--- config.mk ---
export PLATFORM = ihp-sg13g2
export DESIGN_NAME = led_count_bank
export DESIGN_NICKNAME = d
export VERILOG_FILES = /design/src/rtl/led_count_bank.sv
export SDC_FILE = /design/constraint.sdc
export NUM_CORES = 1
export LEC_CHECK = 0
export ABC_AREA = 1
export BUFFER_PORTS_ARGS = -buffer_cell sg13g2_buf_4
export CORE_UTILIZATION = 61
export DETAILED_ROUTE_END_ITERATION = 8
export PLACE_DENSITY = 0.8
export SYNTH_ARGS = -nofsm -noshare
export SYNTH_HDL_FRONTEND = slang
export SYNTH_SLANG_ARGS = --single-unit
--- constraint.sdc ---
create_clock -name CLK -period 6.9 [get_ports CLK]
set_input_delay 0.345 -clock CLK [delete_from_list [all_inputs] [get_ports CLK]]
set_output_delay 0.345 -clock CLK [all_outputs]
set_load 0.01 [all_outputs]
--- src/rtl/led_count_bank.sv ---
`default_nettype none
// led_count_bank: NCH programmable up-counters (wrap or one-shot) behind one
// command port, with a registered LED tap showing a slice of a selected channel.
module led_count_bank #(
  parameter int WIDTH   = 32,
  parameter int NCH     = 4,
  parameter int CHW     = 2,
  parameter int LED_W   = 8,
  parameter int LED_LSB = 16
) (
  input  logic               CLK,
  input  logic               RST,
  input  logic               enable,
  input  logic               cmd_valid,
  output logic               cmd_ready,
  input  logic [CHW-1:0]     cmd_ch,
  input  logic [1:0]         cmd_op,
  input  logic [WIDTH-1:0]   cmd_data,
  output logic               cmd_err,
  input  logic [CHW-1:0]     led_sel,
  output logic [LED_W-1:0]   led,
  output logic [NCH-1:0]     run,
  output logic [NCH-1:0]     done,
  output logic [NCH-1:0]     wrap
);

  typedef enum logic [1:0] {
    S_IDLE = 2'd0,
    S_RUN  = 2'd1,
    S_DONE = 2'd2
  } state_t;

  localparam logic [1:0] OP_LOAD_CNT = 2'b00;
  localparam logic [1:0] OP_LOAD_LIM = 2'b01;
  localparam logic [1:0] OP_START    = 2'b10;
  localparam logic [1:0] OP_STOP     = 2'b11;

  logic [WIDTH-1:0] count   [NCH];
  logic [WIDTH-1:0] limit   [NCH];
  logic             oneshot [NCH];
  state_t           state   [NCH];

  logic             accept;
  logic [NCH-1:0]   hit;
  logic             ch_ok;
  logic [LED_W-1:0] led_next;

  assign accept = cmd_valid && cmd_ready;

  // Channel decode by comparison so indices >= NCH never address the arrays.
  always_comb begin
    hit      = '0;
    ch_ok    = 1'b0;
    led_next = '0;
    for (int i = 0; i < NCH; i++) begin
      if (cmd_ch == CHW'(i)) begin
        hit[i] = accept;
        ch_ok  = 1'b1;
      end
      if (led_sel == CHW'(i)) begin
        led_next = count[i][LED_LSB +: LED_W];
      end
    end
  end

  always_ff @(posedge CLK or posedge RST) begin
    if (RST) begin
      cmd_ready <= 1'b1;
      cmd_err   <= 1'b0;
      led       <= '0;
      done      <= '0;
      wrap      <= '0;
      for (int i = 0; i < NCH; i++) begin
        count[i]   <= '0;
        limit[i]   <= '1;
        oneshot[i] <= 1'b0;
        state[i]   <= S_IDLE;
      end
    end else begin
      cmd_ready <= !accept;
      cmd_err   <= accept && !ch_ok;
      led       <= led_next;
      for (int i = 0; i < NCH; i++) begin
        done[i] <= 1'b0;
        wrap[i] <= 1'b0;
        // An accepted command owns the channel this cycle; the increment is dropped.
        if (hit[i]) begin
          case (cmd_op)
            OP_LOAD_CNT: count[i] <= cmd_data;
            OP_LOAD_LIM: limit[i] <= cmd_data;
            OP_START: begin
              if (state[i] == S_DONE) begin
                count[i] <= '0;
              end
              oneshot[i] <= cmd_data[0];
              state[i]   <= S_RUN;
            end
            OP_STOP: begin
              count[i] <= '0;
              state[i] <= S_IDLE;
            end
          endcase
        end else if (enable && state[i] == S_RUN) begin
          if (count[i] == limit[i]) begin
            if (oneshot[i]) begin
              state[i] <= S_DONE;
              done[i]  <= 1'b1;
            end else begin
              count[i] <= '0;
              wrap[i]  <= 1'b1;
            end
          end else begin
            count[i] <= count[i] + 1'b1;
          end
        end
      end
    end
  end

  for (genvar g = 0; g < NCH; g++) begin : g_run
    assign run[g] = (state[g] == S_RUN);
  end

endmodule
`default_nettype wire
==> run metrics, run 1 <==
Clock Tree Buf Depth 3; peak supply drop ~5600 uV; die area 61,300 sq um; worst slew pin tran 0.584 ns; largest net degree at the start of global routing 9; final core occ about 70%; Synth Net Count about 1,900; Reg power frac around 54%; fin cells around 2,000; #FFs+latches synth about 290; tap cells 0; Hold WC Path Type in -> reg; HPWL Detailed 46,800 um; Fmax approximately 0.33 GHz; Reg2Reg Depth 15; TritonCTS Sinks 285; hold endpoint cmd_ready; Hold Slack between 0.2 and 0.25 ns; Die X-Extent roughly 250 um; Leak between 1000 and 1500 nW; global route overflow 0; DR vias 14,000; Synth cell types 27; worst reg2reg path startpoint count[33]; CTS Hold Buffers Added 0; relative slew slack approximately three quarters; Internal Power 4.48 mW; share of cells above drive strength 1 about 7.1%; residual DRC count 0; drt wl/cell ~31 um; max cap viols 0; Sw Pwr roughly 1.7 mW; Mapped Area between 20,000 and 30,000 sq um; critical path fanouts, max 5; Die Ht 247 um; WP data required around 7 ns; kind of critical path reg -> reg; starting density of the core a little over three fifths; setup TNS 0 ns; CTS Buf Count 45; Mean Syn Cell Area around 15 sq um; H-Tree Depth 3; core area around 44,000 sq um; Final Cycle Share a little over two fifths; vias in the first global route about 13,000; clock power share 23.4%; clk_skew approximately 0.0098 ns; n_diodes 0; io pins 64; latest clock arrival within the worst-skew pair 0.31 ns; unrepaired setup endpoints after global routing false; # rows 55; post-cts gate resize count 0; first-pass GRT wire length between 90,000 and 100,000 um; Iteration-0 DRC Markers approximately 1,200; leading cell type in the layout, fill and taps excluded dfrbpq_1; startpoint types flip-flop; min Tclk post-route 3.02 ns; status finished, final reports clean; first-pass detailed-route iteration total 5; Area Growth Syn to Fin 11.6%; Cells after DPL just under 2,000; Slew Limit Fails 0; pwr/cell area roughly 200 nW/um^2; Worst Hold Launch cmd_valid; Hold Vio Cnt, Final 0; antenna-violating nets left 0; All-Layer GR Usage 13.3%; Worst-path clk slew roughly 0.03 ns; crit path capture type flip-flop; synth warn 1; initial antenna violation count 0; clock tree from TritonCTS done; Net Sw Frac 27.3%; flop2flop setup slack just under 4 ns; Final setup viols 0; combinational share of power 22.7%; highest-count cells in the layout ignoring fill and taps dfrbpq_1 (285), a21oi_1 (280), inv_1 (238); gpl congestion between 0.5 and 0.6; r2r endpoint count[62]; # nets final 2,039; drt total wl roughly 63,000 um; PortBufs between 60 and 70; share of the yosys chip area belonging to registers just over 50%; top_reg_cell synth dfrbpq_1; Critical Path AT 3.20 ns; Root Buffer buf_8; postcts setup bufs 0; hold path cells 3; Via density 7.01; pins over their fanout limit 0; cell count after synthesis between 1,500 and 2,000
==> worst max-delay path, stage by stage (launching register included) <==
cell      delay (ns)
dfrbpq_1        0.21
nand2_1         0.14
nor3_2          0.12
nand4_1         0.21
nor3_2          0.14
nand4_1         0.25
nor3_2          0.16
nand4_1         0.25
nor3_2          0.19
nand4_1         0.26
nor3_2          0.18
nand4_1         0.30
nor3_2          0.21
a21oi_1         0.13
o21ai_1         0.07
a21oi_1         0.09
==> sequential cells by signal, summed over array words and instances (netlist names) <==
register / count
count: 128
cmd_ready: 1
oneshot: 4
limit: 128
done: 4
state: 8
wrap: 4
led: 8
==> cell usage after synthesis, types with 5 or more instances <==
library cell | n | area share, %
nor4_1 | 13 | 0.51
a22oi_1 | 153 | 6.0
nand2_1 | 185 | 4.9
a21oi_1 | 280 | 9.2
o21ai_1 | 57 | 1.9
nor3_1 | 13 | 0.43
dfrbpq_1 | 285 | 51
nand3_1 | 96 | 3.2
nor3_2 | 24 | 1.4
a221oi_1 | 5 | 0.26
xnor2_1 | 10 | 0.53
nand4_1 | 52 | 2.1
buf_1 | 114 | 3.0
nor2b_1 | 5 | 0.16
inv_1 | 238 | 4.7
xor2_1 | 89 | 4.7
nor2_1 | 212 | 5.6
==> worst max path at each step <==
stage	from	to	slack [ns]
after CTS	count[32]	count[62]	3.99
after global placement	count[32]	count[63]	4.16
after global routing	count[33]	count[62]	3.54
final	count[33]	count[62]	3.88
after detailed placement	count[32]	count[62]	3.98
after floorplan	RST	cmd_ready	1.54
==> layer usage <==
| metal | track usage (%) | vias up | routed length, um |
|---|---|---|---|
| Metal1 | - | 6772 | - |
| Metal2 | 33.2 | 6621 | 30500 |
| Metal3 | 20.8 | 624 | 27800 |
| Metal4 | 0.688 | 6 | 4430 |
| Metal5 | 0 | - | 8 |
==> power groups by stage <==
stage | registers (mW) | clock network, mW | logic, mW
5_1_grt | 3.37 | 1.49 | 1.55
3_5_place_dp | 3.33 | 0 | 1.35
6_report | 3.33 | 1.44 | 1.40
3_3_place_gp | 3.32 | 0 | 1.30
4_1_cts | 3.32 | 1.43 | 1.37
2_1_floorplan | 3.25 | 0 | 1.02
==> cell families (layout without fill, tap and decap cells) <==
group,after synthesis,after routing,synth area share (%)
buffers and inverters,357,509,7.99
other,1,1,0.0264
DFF,285,285,50.7
xor gates and xnor gates,99,99,5.22
and+or+nand+nor,609,609,18.5
AOI/OAI and AO/OA,495,495,17.4
muxes,2,2,0.132
==> through the flow <==
stage	total power [mW]	cell area, sq um	worst slack (ns)
floorplan	4.27	27500	1.54
global placement	4.62	28700	4.16
detailed placement	4.68	28700	3.98
CTS	6.12	30700	3.99
global route	6.41	30700	3.54
finish	6.16	30700	3.88
==> cell type report <==
cell class	count	area [sq um]
sequential	285	14000
fill	2027	13400
multi-input combinational	1205	11400
clock buffer	50	2050
timing repair buffer	219	2040
inverter	240	1310
tie	1	7.26
Note: power is estimated with default switching activity, not from simulation.
==> inputs of run 2 (changes only) <==
Settings changed: CORE_UTILIZATION 61 to 55, PLACE_DENSITY 0.8 to 0.76.
Clock period 6.9 ns to 2.53 ns, I/O delays scaled along.
==> run 2 against run 1 <==
Combinational power increased to 2.8 times the previous value; critical path type unchanged; critical endpoint is now count[95]; final area increased by 2.8%; clock power increased to 2.7 times the previous value; largest cell class unchanged; routed wire length increased by 5.5%.
==> run metrics, run 2 (synthesized netlist as in run 1, its figures left out) <==
status finished, final reports clean; Fmax 0.395 GHz (+19%); flop2flop setup slack 0.001 ns (-3.88 ns); TritonCTS Sinks 285 (unchanged); n_diodes 0 (unchanged); Die Ht 259 um (+4.6%); H-Tree Depth 3 (unchanged); largest net degree at the start of global routing 9 (unchanged); Area Growth Syn to Fin 14.7%; Hold Vio Cnt, Final 0 (unchanged); Metal4 Wirelength 5440 um (+23%); unrepaired setup endpoints after global routing true; share of cells above drive strength 1 8.62% (+1.5 points); starting density of the core 56.3% (-6.2 points); tap cells 0 (unchanged); clk_skew 0.00849 ns (-0.00128 ns); hold endpoint limit[64]; CTS Buf Count 45 (unchanged); crit path capture type flip-flop; drt total wl 66,200 um (+5.5%); io pins 64 (unchanged); HPWL Detailed 48,600 um (+3.7%); latest clock arrival within the worst-skew pair 0.31 ns (about the same); pwr/cell area 537 nW/um^2 (+170%); worst slew pin tran 0.425 ns (-0.159 ns); Iteration-0 DRC Markers 1,312 (+7.0%); top flop regs count (128), limit (128); antenna-violating nets left 0 (unchanged); global route overflow 0 (unchanged); Leak 1300 nW (+24%); drt wl/cell 31.5 um (+0.54%); max cap viols 0 (unchanged); PortBufs 62 (unchanged); first-pass GRT wire length 98,300 um (+3.3%); vias in the first global route 13,600 (+2.7%); Slew Limit Fails 0 (unchanged); WL Metal2 32,700 um (+7.0%); gpl congestion 0.520 (-4.5%); setup TNS 0 ns (unchanged); first-pass detailed-route iteration total 5 (unchanged); Final setup viols 0 (unchanged); highest-count cells in the layout ignoring fill and taps a21oi_1 (278), dfrbpq_1 (278), buf_1 (246); Root Buffer buf_8; WP data required 2.71 ns (-4.37 ns); relative slew slack 83.1% (+6.4 points); core area 48,900 sq um (+11%); Worst-path clk slew 0.03 ns (about the same); Hold WC Path Type in -> reg; peak supply drop 11,000 uV (+95%); pins over their fanout limit 0 (unchanged); DR vias 14,700 (+4.6%); Worst Hold Launch cmd_data[0]; Via density 6.99 (-0.29%); clock tree from TritonCTS done; post-route setup slack 0.00129 ns (-3.88 ns); Fillers 2,379 (+17%); startpoint types flip-flop; pre-CTS WS -0.111 ns (-4.09 ns); min Tclk post-route 2.53 ns (-0.492 ns); # nets final 2,138 (+4.9%); # rows 58 (+5.5%); Die X-Extent 259 um (+4.6%); residual DRC count 0 (unchanged); kind of critical path reg -> reg; hold path cells 2 (-1); die area 67,000 sq um (+9.3%); Critical Path AT 2.71 ns (-0.49 ns); initial antenna violation count 0 (unchanged); DR WL Metal3 28,000 um (+0.89%); Final Cycle Share 99.9% (+56 points); Reg2Reg Depth 17 (+2); Clock Tree Buf Depth 3 (unchanged); r2r endpoint count[95]; critical path fanouts, max 5 (unchanged); worst reg2reg path startpoint count[64]; All-Layer GR Usage 12.7% (-0.60 points)
run 2: cell types whose count changed in the layout (fill, tap and decap cells not counted), moves of 2 or more:
| cell | previous run | this run |
|---|---|---|
| nor2_2 | 0 | 3 |
| buf_4 | 62 | 64 |
| nor2_1 | 212 | 209 |
| a21oi_2 | 0 | 2 |
| inv_1 | 238 | 228 |
| dfrbpq_1 | 285 | 278 |
| dfrbpq_2 | 0 | 7 |
| buf_2 | 0 | 6 |
| a21oi_1 | 280 | 278 |
| nand2_1 | 185 | 177 |
| inv_2 | 2 | 11 |
| buf_1 | 157 | 246 |
| nand2_2 | 3 | 11 |
run 2: what timing repair did:
item	4_1_cts	5_1_grt
pin swaps	2	41
hold buffers	1	0
setup buffers	4	69
endpoints found under the hold margin	1	0
gates resized for setup	0	31
setup endpoints to repair	4	24
run 2: layout make-up:
class	count	area, sq um	area share, %
inverter	240	1330	4.21
clock buffer	50	2050	6.49
sequential	285	14000	44.2
tie	1	7.26	0.0230
multi-input combinational	1205	11400	36.2
timing repair buffer	318	2810	8.89
run 2: stage by stage:
stage	instances	instance area [sq um]	util [%]	hold slack (ns)	power, mW
after detailed placement	1975	28900	59.0	0.268	12.8
after floorplan	1848	27500	-	0.228	11.5
after global placement	1975	28900	59.0	0.268	12.6
after global routing	2099	31600	64.6	0.0152	17.6
after CTS	2030	31000	63.3	0.0108	16.7
final	2099	31600	64.6	0.0374	17.0
run 2: worst max-delay path: stages, from the launching register on:
cell	delay (ns)
dfrbpq_2	0.19
nand2_2	0.07
nor3_2	0.12
nand4_1	0.19
nor3_2	0.15
nand4_1	0.17
nor3_2	0.16
nand4_1	0.19
nor3_2	0.15
nand4_1	0.16
nor3_2	0.16
nand4_1	0.14
buf_2	0.11
nor3_2	0.16
nand2_1	0.09
nand2_1	0.04
nand3_1	0.08
a21oi_1	0.08
run 2: power by group:
group          total [mW]  internal (mW)  switching [mW]
clock                3.92           2.58            1.34
sequential           9.13           8.12            1.00
combinational        3.92           1.60            2.33
run 2: layer usage:
metal / share of wire, % / track usage [%]
Metal4: 8.2 / 0.776
Metal2: 49 / 32.3
Metal5: 0.076 / 0
Metal3: 42 / 19.3
run 2: how the worst max path moves through the flow:
stage	endpoint	cells after the start	startpoint	slack, ns
6_report	count[95]	17	count[64]	0.001
5_1_grt	count[93]	18	count[64]	-0.23
4_1_cts	count[95]	16	count[64]	0.003
3_5_place_dp	count[63]	16	count[32]	-0.11
3_3_place_gp	count[63]	16	count[32]	0.008
2_1_floorplan	count[63]	17	count[32]	0.17
==> inputs of run 3 (changes only) <==
Settings changed: RECOVER_POWER set to 50.
==> run 3 against run 2 <==
The flow now finishes with violations (setup timing); global-route usage did not move; flip-flop and latch count did not move; non-clock buffer count did not move; final area fell by 0.23%; register-to-register slack got worse by 0.02 ns; critical path depth did not move; final cell count did not move; count of clock-buffer cells in the layout did not move; via count fell by 0.57%; combinational power barely moved; first-iteration DRC count rose by 5.2%; critical endpoint unchanged; largest cell class unchanged; highest routed layer unchanged.
==> run metrics, run 3 (synthesized netlist as in run 1, its figures left out) <==
status complete, but fails checks; violated checks setup timing; All-Layer GR Usage 12.7% (unchanged); Final Cycle Share 101% (+0.63 points); Sequential cell area 14,000 sq um (unchanged); Sw Pwr 4.66 mW (-0.25%); largest net degree at the start of global routing 9 (unchanged); footprint of the multi-input gates 11,400 sq um (unchanged); Hold Vio Cnt, Final 0 (unchanged); Max stage delay on crit path 0.19 ns (about the same); Area Growth Syn to Fin 14.5%; Via density 6.95 (-0.57%); Metal4 Wirelength 5830 um (+7.0%); HPWL Detailed 48,600 um (unchanged); gpl congestion 0.520 (unchanged); Reg power frac 53.8% (about the same); DR vias 14,600 (-0.57%); crit path capture type flip-flop; die area 67,000 sq um (unchanged); # rows 58 (unchanged); fin cells 2,099 (unchanged); n_diodes 0 (unchanged); critical path fanouts, max 5 (unchanged); placed instance area 28,900 sq um (unchanged); Critical Path AT 2.73 ns (+0.02 ns); Leak 1300 nW (about the same); final core occ 64.4% (-0.15 points); Root Buffer buf_8; highest-count cells in the layout ignoring fill and taps a21oi_1 (278), dfrbpq_1 (278), buf_1 (256); latest clock arrival within the worst-skew pair 0.31 ns (about the same); pins over their fanout limit 0 (unchanged); WP buf/inv 1 (unchanged); share of cells above drive strength 1 7.53% (-1.1 points); vias in the first global route 13,600 (unchanged); WP data required 2.72 ns (about the same); drt total wl 66,100 um (-0.14%); post-route setup slack -0.0147 ns (-0.0160 ns); unrepaired setup endpoints after global routing true; Fillers 2,389 (+0.42%); global route overflow 0 (unchanged); clock tree from TritonCTS done; PortBufs 62 (unchanged); Cells after DPL 1,975 (unchanged); core area 48,900 sq um (unchanged); drt wl/cell 31.5 um (-0.14%); CTS Buf Count 45 (unchanged); TritonCTS Sinks 285 (unchanged); first-pass detailed-route iteration total 5 (unchanged); Internal Power 12.3 mW (-0.14%); relative slew slack 82.8% (-0.21 points); Die X-Extent 259 um (unchanged); max cap viols 0 (unchanged); clock power share 23.1% (about the same); Slew Limit Fails 0 (unchanged); Iteration-0 DRC Markers 1,380 (+5.2%); # nets final 2,138 (unchanged); first-pass GRT wire length 98,300 um (unchanged); initial antenna violation count 0 (unchanged); Critical Path Most Common Cell nor3_2; Hold WC Path Type in -> reg; combinational share of power 23.0% (about the same); Die Ht 259 um (unchanged); worst slew pin tran 0.430 ns (+0.00528 ns); Fmax 0.393 GHz (-0.63%); clk_skew 0.00917 ns (+0.000676 ns); Net Sw Frac 27.5% (about the same); kind of critical path reg -> reg; io pins 64 (unchanged); pwr/cell area 537 nW/um^2 (about the same); tap cells 0 (unchanged); H-Tree Depth 3 (unchanged); min Tclk post-route 2.54 ns (+0.0160 ns); Final setup viols 3 (+3); setup TNS -0.0193 ns (-0.0193 ns); slowest cell on the critical path dfrbpq_2; WL Metal2 32,300 um (-1.3%); worst-path cell chain nand2_2, nor3_2, nand4_1, nor3_2, nand4_1, nor3_2, nand4_1, nor3_2, nand4_1, nor3_2, nand4_1, buf_2, nor3_2, nand2_1, nand2_1, nand3_1, a21oi_1; fin area 31,500 sq um (-0.23%); starting density of the core 56.3% (unchanged); Top delay family on crit path simple AND/OR/NAND/NOR gates; DR WL Metal3 27,900 um (-0.22%); peak supply drop 17,600 uV (+61%); top flop regs count (128), limit (128); Worst-path clk slew 0.03 ns (about the same); residual DRC count 0 (unchanged); startpoint types flip-flop; Clock Tree Buf Depth 3 (unchanged); antenna-violating nets left 0 (unchanged)
==> run 3: cell count changes in the layout (fill, tap and decap cells not counted), sizes merged <==
| cell | previous run | this run |
|---|---|---|
| buf | 367 | 355 |
| dlygate4sd2 | 0 | 12 |
==> run 3: layout make-up <==
type / count / share of cell area (%)
inverter: 240 / 4.21
clock buffer: 50 / 6.50
sequential: 285 / 44.3
tie: 1 / 0.0230
timing repair buffer: 318 / 8.70
multi-input combinational: 1205 / 36.2
==> run 3: per-stage QoR <==
stage	total power, mW	setup slack (ns)	hold slack (ns)
after floorplan	11.5	0.169	0.228
after global placement	12.6	0.00780	0.268
after detailed placement	12.8	-0.111	0.268
after CTS	16.7	0.00251	0.0108
after global routing	17.6	-0.227	0.0152
final	16.9	-0.0147	0.0272
==> run 3: power by group through the flow <==
stage / sequential, mW / combinational, mW / clock, mW
detailed placement: 9.11 / 3.72 / 0
global route: 9.24 / 4.34 / 4.05
finish: 9.12 / 3.90 / 3.92
global placement: 9.08 / 3.57 / 0
floorplan: 8.75 / 2.78 / 0
CTS: 9.08 / 3.76 / 3.90
==> run 3: per-layer routing <==
metal	vias to the layer above	share of wire, %	track usage [%]
Metal5	-	0.11	0
Metal4	12	8.8	0.776
Metal3	778	42	19.3
Metal2	6815	49	32.3
Metal1	6987	-	-
==> run 3: worst paths after layout <==
kind	start	endpoint	slack, ns	depth (start not counted)
setup / recovery	count[64]	count[95]	-0.01	17
hold / removal	cmd_data[0]	limit[64]	0.03	2
setup reg to reg	count[64]	count[95]	-0.01	17
hold reg to reg	oneshot[0]	wrap[3]	0.27	1
max in group asynchronous	RST	count[25]	1.10	6
min in group asynchronous	RST	limit[86]	0.51	3
==> run 3: worst reg2reg max path, delay by kind of cell (launching register included) <==
kind,cells,stage delay (ns)
compound gates,1,0.08
buf+inv,1,0.11
flops,1,0.19
simple gates,15,2.04
==> run 3: what timing repair did <==
item	in CTS	in global routing
endpoints found under the setup margin	4	24
gates resized for setup	0	31
hold endpoints to repair	1	0
pin swaps	2	41
setup buffers	4	69
hold buffers	1	0
